<file path="src/rtl/pdm_pair_tx.sv">
// Dual-channel first-order sigma-delta PDM transmitter.
// One PCM sample feeds OSR bits; one channel lags the other by a set number of bits.
module pdm_pair_tx #(
  parameter int DIV       = 4,
  parameter int OSR       = 16,
  parameter int SAMPLE_W  = 8,
  parameter int MAX_DELAY = 16
) (
  input  logic                clk,
  input  logic                rst,
  input  logic                en,
  input  logic [SAMPLE_W-1:0] sample,
  input  logic                sample_valid,
  output logic                sample_ready,
  input  logic [7:0]          delay,
  input  logic                delay_dir,
  input  logic                underrun_clr,
  output logic                pdm_clk,
  output logic                data_1,
  output logic                data_2,
  output logic                bit_strobe,
  output logic                underrun
);

  localparam int CW = $clog2(DIV);
  localparam int IW = (OSR > 1) ? $clog2(OSR) : 1;
  localparam logic [7:0] DMAX = 8'(MAX_DELAY);

  logic [CW-1:0]        cnt_q, cnt_d;
  logic [IW-1:0]        idx_q, idx_d;
  logic [SAMPLE_W-1:0]  acc_q, acc_d;
  logic [SAMPLE_W-1:0]  cur_q, cur_d;
  logic [SAMPLE_W-1:0]  nxt_q, nxt_d;
  logic                 nv_q, nv_d;
  logic [MAX_DELAY-1:0] dly_q, dly_d;
  logic                 d1_q, d1_d;
  logic                 d2_q, d2_d;
  logic                 stb_q;
  logic                 ur_q, ur_d;
  logic                 pclk_q, pclk_d;

  logic                 strobe;
  logic                 xfer;
  logic                 hs;
  logic                 r;
  logic                 delayed;
  logic [SAMPLE_W-1:0]  cur_eff;
  logic [SAMPLE_W:0]    sum;
  logic [7:0]           d;

  always_ff @(posedge clk or posedge rst) begin
    if (rst) begin
      cnt_q  <= '0;
      idx_q  <= '0;
      acc_q  <= '0;
      cur_q  <= '0;
      nxt_q  <= '0;
      nv_q   <= 1'b0;
      dly_q  <= '0;
      d1_q   <= 1'b0;
      d2_q   <= 1'b0;
      stb_q  <= 1'b0;
      ur_q   <= 1'b0;
      pclk_q <= 1'b0;
    end else begin
      cnt_q  <= cnt_d;
      idx_q  <= idx_d;
      acc_q  <= acc_d;
      cur_q  <= cur_d;
      nxt_q  <= nxt_d;
      nv_q   <= nv_d;
      dly_q  <= dly_d;
      d1_q   <= d1_d;
      d2_q   <= d2_d;
      stb_q  <= strobe;
      ur_q   <= ur_d;
      pclk_q <= pclk_d;
    end
  end

  always_comb begin
    strobe  = en && (cnt_q == CW'(DIV - 1));
    xfer    = strobe && (idx_q == '0);
    hs      = sample_valid && !nv_q;
    cur_eff = (xfer && nv_q) ? nxt_q : cur_q;
    sum     = {1'b0, acc_q} + {1'b0, cur_eff};
    r       = sum[SAMPLE_W];
    d       = (delay > DMAX) ? DMAX : delay;
    // delayed tap reads the pre-shift history
    delayed = r;
    for (int i = 0; i < MAX_DELAY; i++) begin
      if (d == 8'(i + 1)) delayed = dly_q[i];
    end
  end

  always_comb begin
    cnt_d = '0;
    if (en) cnt_d = strobe ? '0 : cnt_q + CW'(1);
    idx_d = idx_q;
    if (strobe) begin
      idx_d = (idx_q == IW'(OSR - 1)) ? '0 : idx_q + IW'(1);
    end
    acc_d  = strobe ? sum[SAMPLE_W-1:0] : acc_q;
    cur_d  = cur_eff;
    nxt_d  = hs ? sample : nxt_q;
    nv_d   = hs ? 1'b1 : (xfer ? 1'b0 : nv_q);
    dly_d  = dly_q;
    if (strobe) dly_d = (dly_q << 1) | MAX_DELAY'(r);
    // a set in the same cycle overrides the clear
    ur_d   = (xfer && !nv_q) ? 1'b1 : (underrun_clr ? 1'b0 : ur_q);
    pclk_d = (cnt_d >= CW'(DIV / 2));
    d1_d   = d1_q;
    d2_d   = d2_q;
    if (strobe) begin
      d1_d = delay_dir ? delayed : r;
      d2_d = delay_dir ? r : delayed;
    end
  end

  assign sample_ready = ~nv_q;
  assign pdm_clk      = pclk_q;
  assign data_1       = d1_q;
  assign data_2       = d2_q;
  assign bit_strobe   = stb_q;
  assign underrun     = ur_q;

endmodule
</file>
<file path="config.mk">
export PLATFORM = ihp-sg13g2
export DESIGN_NAME = pdm_pair_tx
export DESIGN_NICKNAME = d
export VERILOG_FILES = /design/src/rtl/pdm_pair_tx.sv
export SDC_FILE = /design/constraint.sdc
export NUM_CORES = 1
export LEC_CHECK = 0
export ABC_AREA = 1
export BUFFER_PORTS_ARGS = -buffer_cell sg13g2_buf_2
export CAP_MARGIN = 20
export CORE_ASPECT_RATIO = 0.9
export CORE_MARGIN = 18
export CORE_UTILIZATION = 45
export DETAILED_ROUTE_END_ITERATION = 8
export PLACE_DENSITY = 0.68
export SLEW_MARGIN = 20
export SYNTH_ARGS = -nofsm -noshare
export SYNTH_HDL_FRONTEND = slang
export SYNTH_SLANG_ARGS = --single-unit
</file>
<file path="constraint.sdc">
create_clock -name clk -period 2.3 [get_ports clk]
set_input_delay 0.115 -clock clk [delete_from_list [all_inputs] [get_ports clk]]
set_output_delay 0.115 -clock clk [all_outputs]
set_load 0.02 [all_outputs]
</file>
==> impl_metrics.tcl, run 1 <==
set metrics [dict create \
    ff2ff_path_depth 29 \
    path_clk_slew_ns 0.05 \
    coreArea_mm2 0.01002 \
    syn-num-nets 321 \
    grt_pass1_wl_mm 13.54 \
    ctsHoldBuffers 0 \
    grt_overflow_total 0 \
    nets 445 \
    outcome "complete, but fails checks" \
    numCtsBuffers 9 \
    yosysMostFrequentCell "nand2_1" \
    die_w_um 142.6 \
    fin_ws_ns -0.2593 \
    nWellTaps 0 \
    syn-cell-area_mm2 0.004600 \
    drive_above_1_share 0.1549 \
    rows 25 \
    setup_viol 3 \
    ys_seq_area_frac 0.5432 \
    cp-end-kind "flop" \
    rsz0062_at_grt "yes" \
    path_max_fanout 2 \
    cp.required_ns 2.41 \
    totalWireLength_mm 7.899 \
    crit_type "reg2reg" \
    drc 0 \
    critPathBufInv 21 \
    crit_top_cell "buf_1" \
    via_per_inst 5.261 \
    report.final.slew_viol_count 0 \
    area_growth_pct 24.46 \
    drtIter0Drc 121 \
    hold_depth 2 \
    cts_root_buf "buf_4" \
    seq_area_mm2 0.002500 \
    crit_arrival_ns 2.67 \
    fmax_mhz 390.7 \
    cts.sinks 51 \
    max_slew_margin 0.9097 \
    multi_input_area_mm2 0.001882 \
    fin_setup_tns_ns -0.7605 \
    cts_tree "done" \
    netlist_top_cells_area "dfrbpq_1 (54%), nand2_1 (9.3%), nor2_1 (6.8%), a21oi_1 (6.3%), inv_1 (4.6%)" \
    period_share 1.113 \
    wl_per_cell_um 18.54 \
    violations "setup timing" \
    synth_top_flop_cell "dfrbpq_1" \
    netlist_instances 299 \
    slowest_delay_ns 0.19 \
    synthDistinctLibCells 15 \
    yosysWarnings 1 \
    synth_top_area_cell "dfrbpq_1" \
    worst_setup_path_start_kind "flop" \
    slowest_stage "dfrbpq_2" \
    finClkSkew_ns 0.004450 \
    start_util 0.4588 \
    yosysTopAreaCellShare 0.5432 \
    grt_usage 0.06315 \
    hold_path.class "in2reg" \
    drt_pass1_iterations 4 \
    clock_path_buffers 2 \
    clk_latency_ns 0.23 \
    worst_hold_slack_ns 0.02303 \
    synthTopCellsByCount "nand2_1 (59), dfrbpq_1 (51), nor2_1 (43)" \
    ant_nets 0 \
    nFillCells 540 \
    diodes 0 \
    max_cap_viol_count 0 \
    syn_avg_cell_area_um2 15.38 \
    dpl.hpwl_mm 5.473 \
    hold_viol_final 0 \
    path_depth 29 \
    crit_family "buffers and inverters" \
    dieArea_mm2 0.01881 \
    peakVddDrop_mv 10.90 \
    via_count 2241 \
    power.leakage_nw 300.5 \
    worstMarginPinSlew_ns 0.2264 \
    htreeDepth 3 \
    gp_congestion 0.4708 \
    drv_fanout 0 \
    portBuffers 27 \
    grt_pass1_vias 2347 \
    fin_crit_ns 2.559 \
    p_per_area_mw_per_mm2 552.6 \
    antenna_found_initial 0 \
    grt_max_degree 9 \
    fp.dieH_um 131.9 \
    io_pins 28 \
    pre_cts_ws_ns -0.1674 \
    ys_seq_elements 51 \
]
[stage by stage]
stage / instance area (um^2) / total power (W) / instances / utilization
2_1_floorplan: 4616 / 0.002375 / 299 / -
3_3_place_gp: 5140 / 0.002606 / 364 / 0.5128
3_5_place_dp: 5140 / 0.002630 / 364 / 0.5128
4_1_cts: 5688 / 0.003110 / 427 / 0.5674
5_1_grt: 5724 / 0.003366 / 426 / 0.5710
6_report: 5724 / 0.003163 / 426 / 0.5710
[power breakdown]
group	switching, W	internal (W)
combinational	0.000526	0.000519
clock	0.000193	0.000151
sequential	0.000115	0.00166
total	0.000835	0.00233
[cells in the final DEF (no fill, tap or decap)]
cell type  instances
nor2_1            43
inv_1             44
mux2_1             9
nor2_2             1
nor3_1             5
buf_4             11
a21oi_1           32
buf_1             81
buf_2             34
dfrbpq_1          50
nand2_1           50
xor2_1             9
xnor2_1            8
o21ai_1           15
nand3_1           10
buf_8              2
nor2b_1            4
nor2b_2            1
nand2_2           16
dfrbpq_2           1
[area by class of cell]
cell class                 count  share of cell area
timing repair buffer         119              0.1699
sequential                    51              0.4368
multi-input combinational    203              0.3287
inverter                      39             0.03708
clock inverter                 5            0.004754
clock buffer                   9             0.02282
[path summary, 6_finish.rpt]
| check | endpoint | from | slack, ns |
|---|---|---|---|
| max | acc_q[2] | cnt_q[1] | -0.26 |
| min reg2reg | acc_q[0] | acc_q[0] | 0.28 |
| max reg2reg | acc_q[2] | cnt_q[1] | -0.26 |
| min in group asynchronous | nxt_q[3] | rst | 0.23 |
| min | underrun | underrun_clr | 0.02 |
| max in group asynchronous | dly_q[3] | rst | 1.45 |
[flip-flops by register name, indices dropped and copies added (netlist names)]
name,cells
nv_q,1
underrun,1
idx_q,4
cnt_q,2
acc_q,8
data_1,1
dly_q,16
bit_strobe,1
nxt_q,8
cur_q,8
data_2,1
[metal layers]
layer / part of all wire / GRT usage / vias to the layer above / wire, um
Metal1: - / - / 1237 / -
Metal2: 0.55 / 0.1602 / 968 / 4355
Metal3: 0.42 / 0.09858 / 36 / 3329
Metal4: 0.027 / 0 / 0 / 213
Metal5: 0 / 0 / - / 0
[cells by family after synthesis]
kind of cell | share of synthesized area
AO/OA/AOI/OAI | 0.09270
multiplexers | 0.03550
flip-flops | 0.5432
XOR/XNOR | 0.05365
buffers and inverters | 0.05562
AND/OR/NAND/NOR | 0.2193
[timing repair]
item                                    CTS  global route
setup buffers                            49             8
pin swaps                                 6             6
endpoints found under the setup margin    2            31
gates resized for setup                   9            11
(Power assumes the default switching activity.)
==> inputs of run 2 (changes only) <==
Settings changed: ABC_AREA 1 to not set, CELL_PAD_IN_SITES_DETAIL_PLACEMENT set to 2, CELL_PAD_IN_SITES_GLOBAL_PLACEMENT set to 2, CORE_UTILIZATION 45 to 37, PLACE_DENSITY 0.68 to 0.82.
==> run 2 against run 1 <==
The run now ends clean. Critical path depth is 19 lower. Total power is 16% lower. Synthesized cell count is 10% lower. Synthesized area is 7.9% higher. Die area is 23% higher.
==> impl_metrics.tcl, run 2 <==
set metrics [dict create \
    registers.top_by_ff_count "dly_q" \
    antenna_found_initial 0 \
    report.final.slew_viol_count 0 \
    syn_avg_cell_area_um2 18.45 \
    largest_reg_flops 16 \
    pre_cts_ws_ns 0.2049 \
    drive_above_1_share 0.1379 \
    nets 338 \
    power.leakage_nw 480.6 \
    start_util 0.3861 \
    rsz0062_at_grt "no" \
    multi_input_area_mm2 0.002232 \
    worst_setup_path_start_kind "flop" \
    hold_viol_final 0 \
    coreArea_mm2 0.01285 \
    netlist_top_cells_area "dfrbpq_1 (50%), mux2_1 (11%), xnor2_1 (3.8%), o21ai_1 (3.7%), a21oi_1 (3.5%)" \
    worstMarginPinSlew_ns 0.5659 \
    cp-end-kind "flop" \
    cts_root_buf "buf_4" \
    final_util 0.4202 \
    metal3_usage 0.09819 \
    totalWireLength_mm 9.332 \
    grt_max_degree 9 \
    busiest_layer "Metal2" \
    synth_top_area_cell "dfrbpq_1" \
    dieArea_mm2 0.02306 \
    seq_area_mm2 0.002498 \
    portBuffers 27 \
    grt_usage 0.05759 \
    peakVddDrop_mv 8.731 \
    htreeDepth 3 \
    diodes 0 \
    area_growth_pct 8.848 \
    startpoint "idx_q[1]" \
    clock_path_buffers 2 \
    outcome "complete, no violations" \
    drt_pass1_iterations 4 \
    use_metal4 0 \
    rows 28 \
    grt_pass1_wl_mm 15.10 \
    grt_overflow_total 0 \
    final_area_mm2 0.005401 \
    syn-cell-area_mm2 0.004962 \
    fin_ws_ns 0.2992 \
    nWellTaps 0 \
    via_per_inst 6.524 \
    ys_seq_elements 51 \
    cts_tree "done" \
    io_pins 28 \
    dpl_cell_area_mm2 0.005213 \
    synthDistinctLibCells 33 \
    clk_latency_ns 0.25 \
    via_count 2081 \
    max_slew_margin 0.7743 \
    min_from "en" \
    fp.dieH_um 145.9 \
    p_per_area_mw_per_mm2 490.3 \
    numCtsBuffers 9 \
    nFillCells 846 \
    gp_congestion 0.4829 \
    syn-num-nets 291 \
    setup_viol 0 \
    yosysTopAreaCellShare 0.5035 \
    metal2_usage 0.1353 \
    period_share 0.8699 \
    final_cell_mix "dfrbpq_1 (51), mux2_1 (31), buf_2 (27), inv_1 (20), o21ai_1 (20)" \
    ys_seq_area_frac 0.5035 \
    max_cap_viol_count 0 \
    fmax_mhz 499.8 \
    die_w_um 158.1 \
    fin_crit_ns 2.001 \
    ant_nets 0 \
    path_clk_slew_ns 0.05 \
    cts_resized 0 \
    synth_top_flop_cell "dfrbpq_1" \
    hold_path.class "in2reg" \
    cp.required_ns 2.42 \
    drtIter0Drc 93 \
    cts.sinks 51 \
    layout_commonest_cell "dfrbpq_1" \
    wl_per_cell_um 29.25 \
    crit_arrival_ns 2.12 \
    finClkSkew_ns 0.01043 \
    dpl.hpwl_mm 7.341 \
    netlist_instances 269 \
    crit_type "reg2reg" \
    yosysMostFrequentCell "dfrbpq_1" \
    r2r_start "idx_q[1]" \
    yosysWarnings 1 \
    worst_hold_slack_ns 0.03484 \
    drc 0 \
    path_max_fanout 8 \
    grt_pass1_vias 2331 \
    fin_setup_tns_ns 0 \
    drv_fanout 0 \
    synthTopCellsByCount "dfrbpq_1 (51), mux2_1 (31), o21ai_1 (20)" \
]
[run 2: changes by cell type in the layout (fill, tap and decap cells not counted), moves of 8 or more]
cell | before | now
or2_1 | 0 | 8
mux2_1 | 9 | 31
nor2_1 | 43 | 8
inv_1 | 44 | 20
a21oi_1 | 32 | 19
buf_1 | 81 | 19
nand2_1 | 50 | 18
nand2_2 | 16 | 1
[run 2: timing repair]
action	in CTS	in global routing
setup buffers	0	1
hold buffers	0	1
endpoints found under the setup margin	0	1
hold endpoints to repair	0	1
[run 2: worst paths after layout]
check | endpoint | slack (ns) | cells after the start
max in group asynchronous | dly_q[10] | 1.46 | 5
worst max-delay path | acc_q[7] | 0.30 | 10
worst min register to register | cnt_q[0] | 0.28 | 1
worst max register to register | acc_q[7] | 0.30 | 10
min in group asynchronous | acc_q[0] | 0.15 | 2
worst min-delay path | cnt_q[1] | 0.03 | 2
[run 2: where the power goes]
part | total [W] | internal, W | switching [W]
Clock | 0.000348 | 0.000151 | 0.000197
Combinational | 0.000557 | 0.000281 | 0.000276
Sequential | 0.00174 | 0.00156 | 0.000182
[run 2: through the flow]
step                total power (W)  cells
floorplan                  0.002150    269
global placement           0.002285    303
detailed placement         0.002320    303
CTS                        0.002667    317
global route               0.002790    319
finish                     0.002649    319
[run 2: area by class of cell]
class                      count  share of cell area
clock buffer                   9             0.02419
clock inverter                 5            0.005039
multi-input combinational    190              0.4132
inverter                      16             0.01847
timing repair buffer          48             0.07659
sequential                    51              0.4625
[run 2: cells by family after synthesis]
logic type	after synthesis	share of synthesized area
and+or+nand+nor	87	0.1638
AOI/OAI and AO/OA	53	0.1075
xor gates and xnor gates	17	0.04973
buffers and inverters	28	0.04680
muxes	33	0.1287
DFF	51	0.5035
[run 2: layer usage]
metal | share of wire | wire (um) | vias up
Metal1 | - | - | 1089
Metal2 | 0.52 | 4880 | 984
Metal3 | 0.47 | 4427 | 8
Metal4 | 0.0026 | 24 | 0
Metal5 | 0 | 0 | -
[run 2: critical path, cell delays in order, from the launching register on]
cell and delay, ns:
dfrbpq_1 0.23, nor4_2 0.18, nand3_1 0.24, buf_1 0.22, nand3b_1 0.08, nand3_1 0.17, a221oi_1 0.29, or4_1 0.19
and3_1 0.14, nor3_2 0.04, xor2_1 0.10
==> inputs of run 3 (changes only) <==
Settings changed: CORE_UTILIZATION 37 to 38, CTS_BUF_LIST set to sg13g2_buf_4 sg13g2_buf_8, MAX_ROUTING_LAYER set to Metal4, PLACE_DENSITY 0.82 to 0.83.
==> run 3 against run 2 <==
First-iteration DRC count grew 25%. Core utilization increased by 0.46 points. Via count is 2.1% lower. Critical path depth grew 1. Critical path type unchanged. Highest routed layer unchanged.
==> impl_metrics.tcl, run 3 (synthesis gave the netlist of run 2 again) <==
set metrics [dict create \
    outcome "complete, no violations" \
    report.final.slew_viol_count 0 \
    diodes 0 \
    grt_pass1_wl_mm 15.06 \
    setup_viol 0 \
    nWellTaps 0 \
    path_clk_slew_ns 0.05 \
    crit_chain "nand3_1 > inv_8 > nand3_1 > buf_1 > nand3b_1 > nand3_1 > a221oi_1 > or4_1 > a21oi_1 > nor3_2 > xor2_1" \
    rsz0062_at_grt "no" \
    start_util 0.3907 \
    area_growth_pct 8.739 \
    drive_above_1_share 0.1379 \
    cts.sinks 51 \
    coreArea_mm2 0.01270 \
    p_per_area_mw_per_mm2 491.6 \
    drc 0 \
    hold_viol_final 0 \
    wl_per_cell_um 28.77 \
    nets 338 \
    clk_latency_ns 0.24 \
    via_per_inst 6.386 \
    drv_fanout 0 \
    finClkSkew_ns 0.006833 \
    cts_root_buf "buf_4" \
    via_count 2037 \
    max_slew_margin 0.7920 \
    drt_pass1_iterations 4 \
    crit_type "reg2reg" \
    nFillCells 820 \
    crit_top_cell "nand3_1" \
    dieArea_mm2 0.02259 \
    totalWireLength_mm 9.178 \
    die_w_um 156.5 \
    peakVddDrop_mv 6.766 \
    grt_usage 0.07999 \
    cp-end-kind "flop" \
    layout_commonest_cell "dfrbpq_1" \
    htreeDepth 3 \
    grt_max_degree 9 \
    fp.dieH_um 144.4 \
    grt_overflow_total 0 \
    ant_nets 0 \
    path_max_fanout 6 \
    rows 28 \
    clock_path_buffers 2 \
    io_pins 28 \
    crit_arrival_ns 2.16 \
    slowest_delay_ns 0.30 \
    worst_setup_path_start_kind "flop" \
    period_share 0.8893 \
    numCtsBuffers 9 \
    portBuffers 27 \
    power.leakage_nw 475.8 \
    fin_crit_ns 2.045 \
    final_cell_mix "dfrbpq_1 (51), mux2_1 (31), buf_2 (28), inv_1 (20), o21ai_1 (20)" \
    power.total_w 0.002652 \
    cts_tree "done" \
    hold_path.class "in2reg" \
    worstMarginPinSlew_ns 0.5215 \
    grt_pass1_vias 2261 \
    slowest_stage "a221oi_1" \
    antenna_found_initial 0 \
    gp_congestion 0.5533 \
    fmax_mhz 488.9 \
    drtIter0Drc 116 \
    cp.required_ns 2.42 \
    cts_setup_buffers 0 \
    max_cap_viol_count 0 \
    largest_reg_flops 16 \
    fin_setup_tns_ns 0 \
    registers.top_by_ff_count "dly_q" \
    dpl.hpwl_mm 7.332 \
]
run 3: cell types whose count changed in the layout (fill, tap and decap cells not counted):
cell,delta
buf_2,+1
buf_4,-1
run 3: layer usage:
metal / track usage / wire [um] / vias to the layer above
Metal3: 0.08427 / 3528 / 10
Metal5: - / 0 / -
Metal2: 0.1546 / 5603 / 937
Metal1: - / - / 1090
Metal4: 0 / 45 / 0
run 3: power breakdown:
group          internal (W)  total, W  switching, W
clock network      0.000151  0.000349      0.000197
registers           0.00156   0.00174      0.000179
logic              0.000281  0.000563      0.000282
run 3: cell type report:
cell class | instances | area, um^2 | area share
sequential | 51 | 2498 | 0.4630
multi-input combinational | 190 | 2232 | 0.4136
timing repair buffer | 48 | 408.2 | 0.07566
clock buffer | 9 | 130.6 | 0.02421
inverter | 16 | 99.79 | 0.01849
clock inverter | 5 | 27.22 | 0.005044
run 3: worst max-delay path: cells and delay by family (launching register included):
kind	cells	cell delay (ns)
AO/OA/AOI/OAI	2	0.39
XOR/XNOR	1	0.11
buffers and inverters	2	0.25
flip-flops	1	0.21
AND/OR/NAND/NOR	6	0.97
run 3: final timing paths:
check	from	endpoint	slack, ns	cells past startpoint
max in group asynchronous	rst	dly_q[13]	1.48	5
worst max-delay path	cnt_q[1]	acc_q[7]	0.25	11
worst min-delay path	en	cnt_q[1]	0.04	2
worst max register to register	cnt_q[1]	acc_q[7]	0.25	11
min in group asynchronous	rst	dly_q[4]	0.18	2
worst min register to register	cnt_q[0]	cnt_q[0]	0.28	1
run 3: repair_timing:
| item | in CTS | in global routing |
|---|---|---|
| hold buffers | 0 | 1 |
| hold endpoints to repair | 0 | 1 |
| gates resized for setup | 0 | 0 |
run 3: stage by stage:
stage / utilization / area, um^2 / hold slack (ns) / std cells / setup WS [ns]
final: 0.4249 / 5396 / 0.03673 / 319 / 0.2547
after global placement: 0.4111 / 5222 / 0.2564 / 304 / 0.3680
after CTS: 0.4236 / 5380 / 0.001217 / 318 / 0.2253
after floorplan: - / 4962 / 0.1962 / 269 / 0.5710
after detailed placement: 0.4111 / 5222 / 0.2636 / 304 / 0.2461
after global routing: 0.4249 / 5396 / 0.01467 / 319 / 0.02403
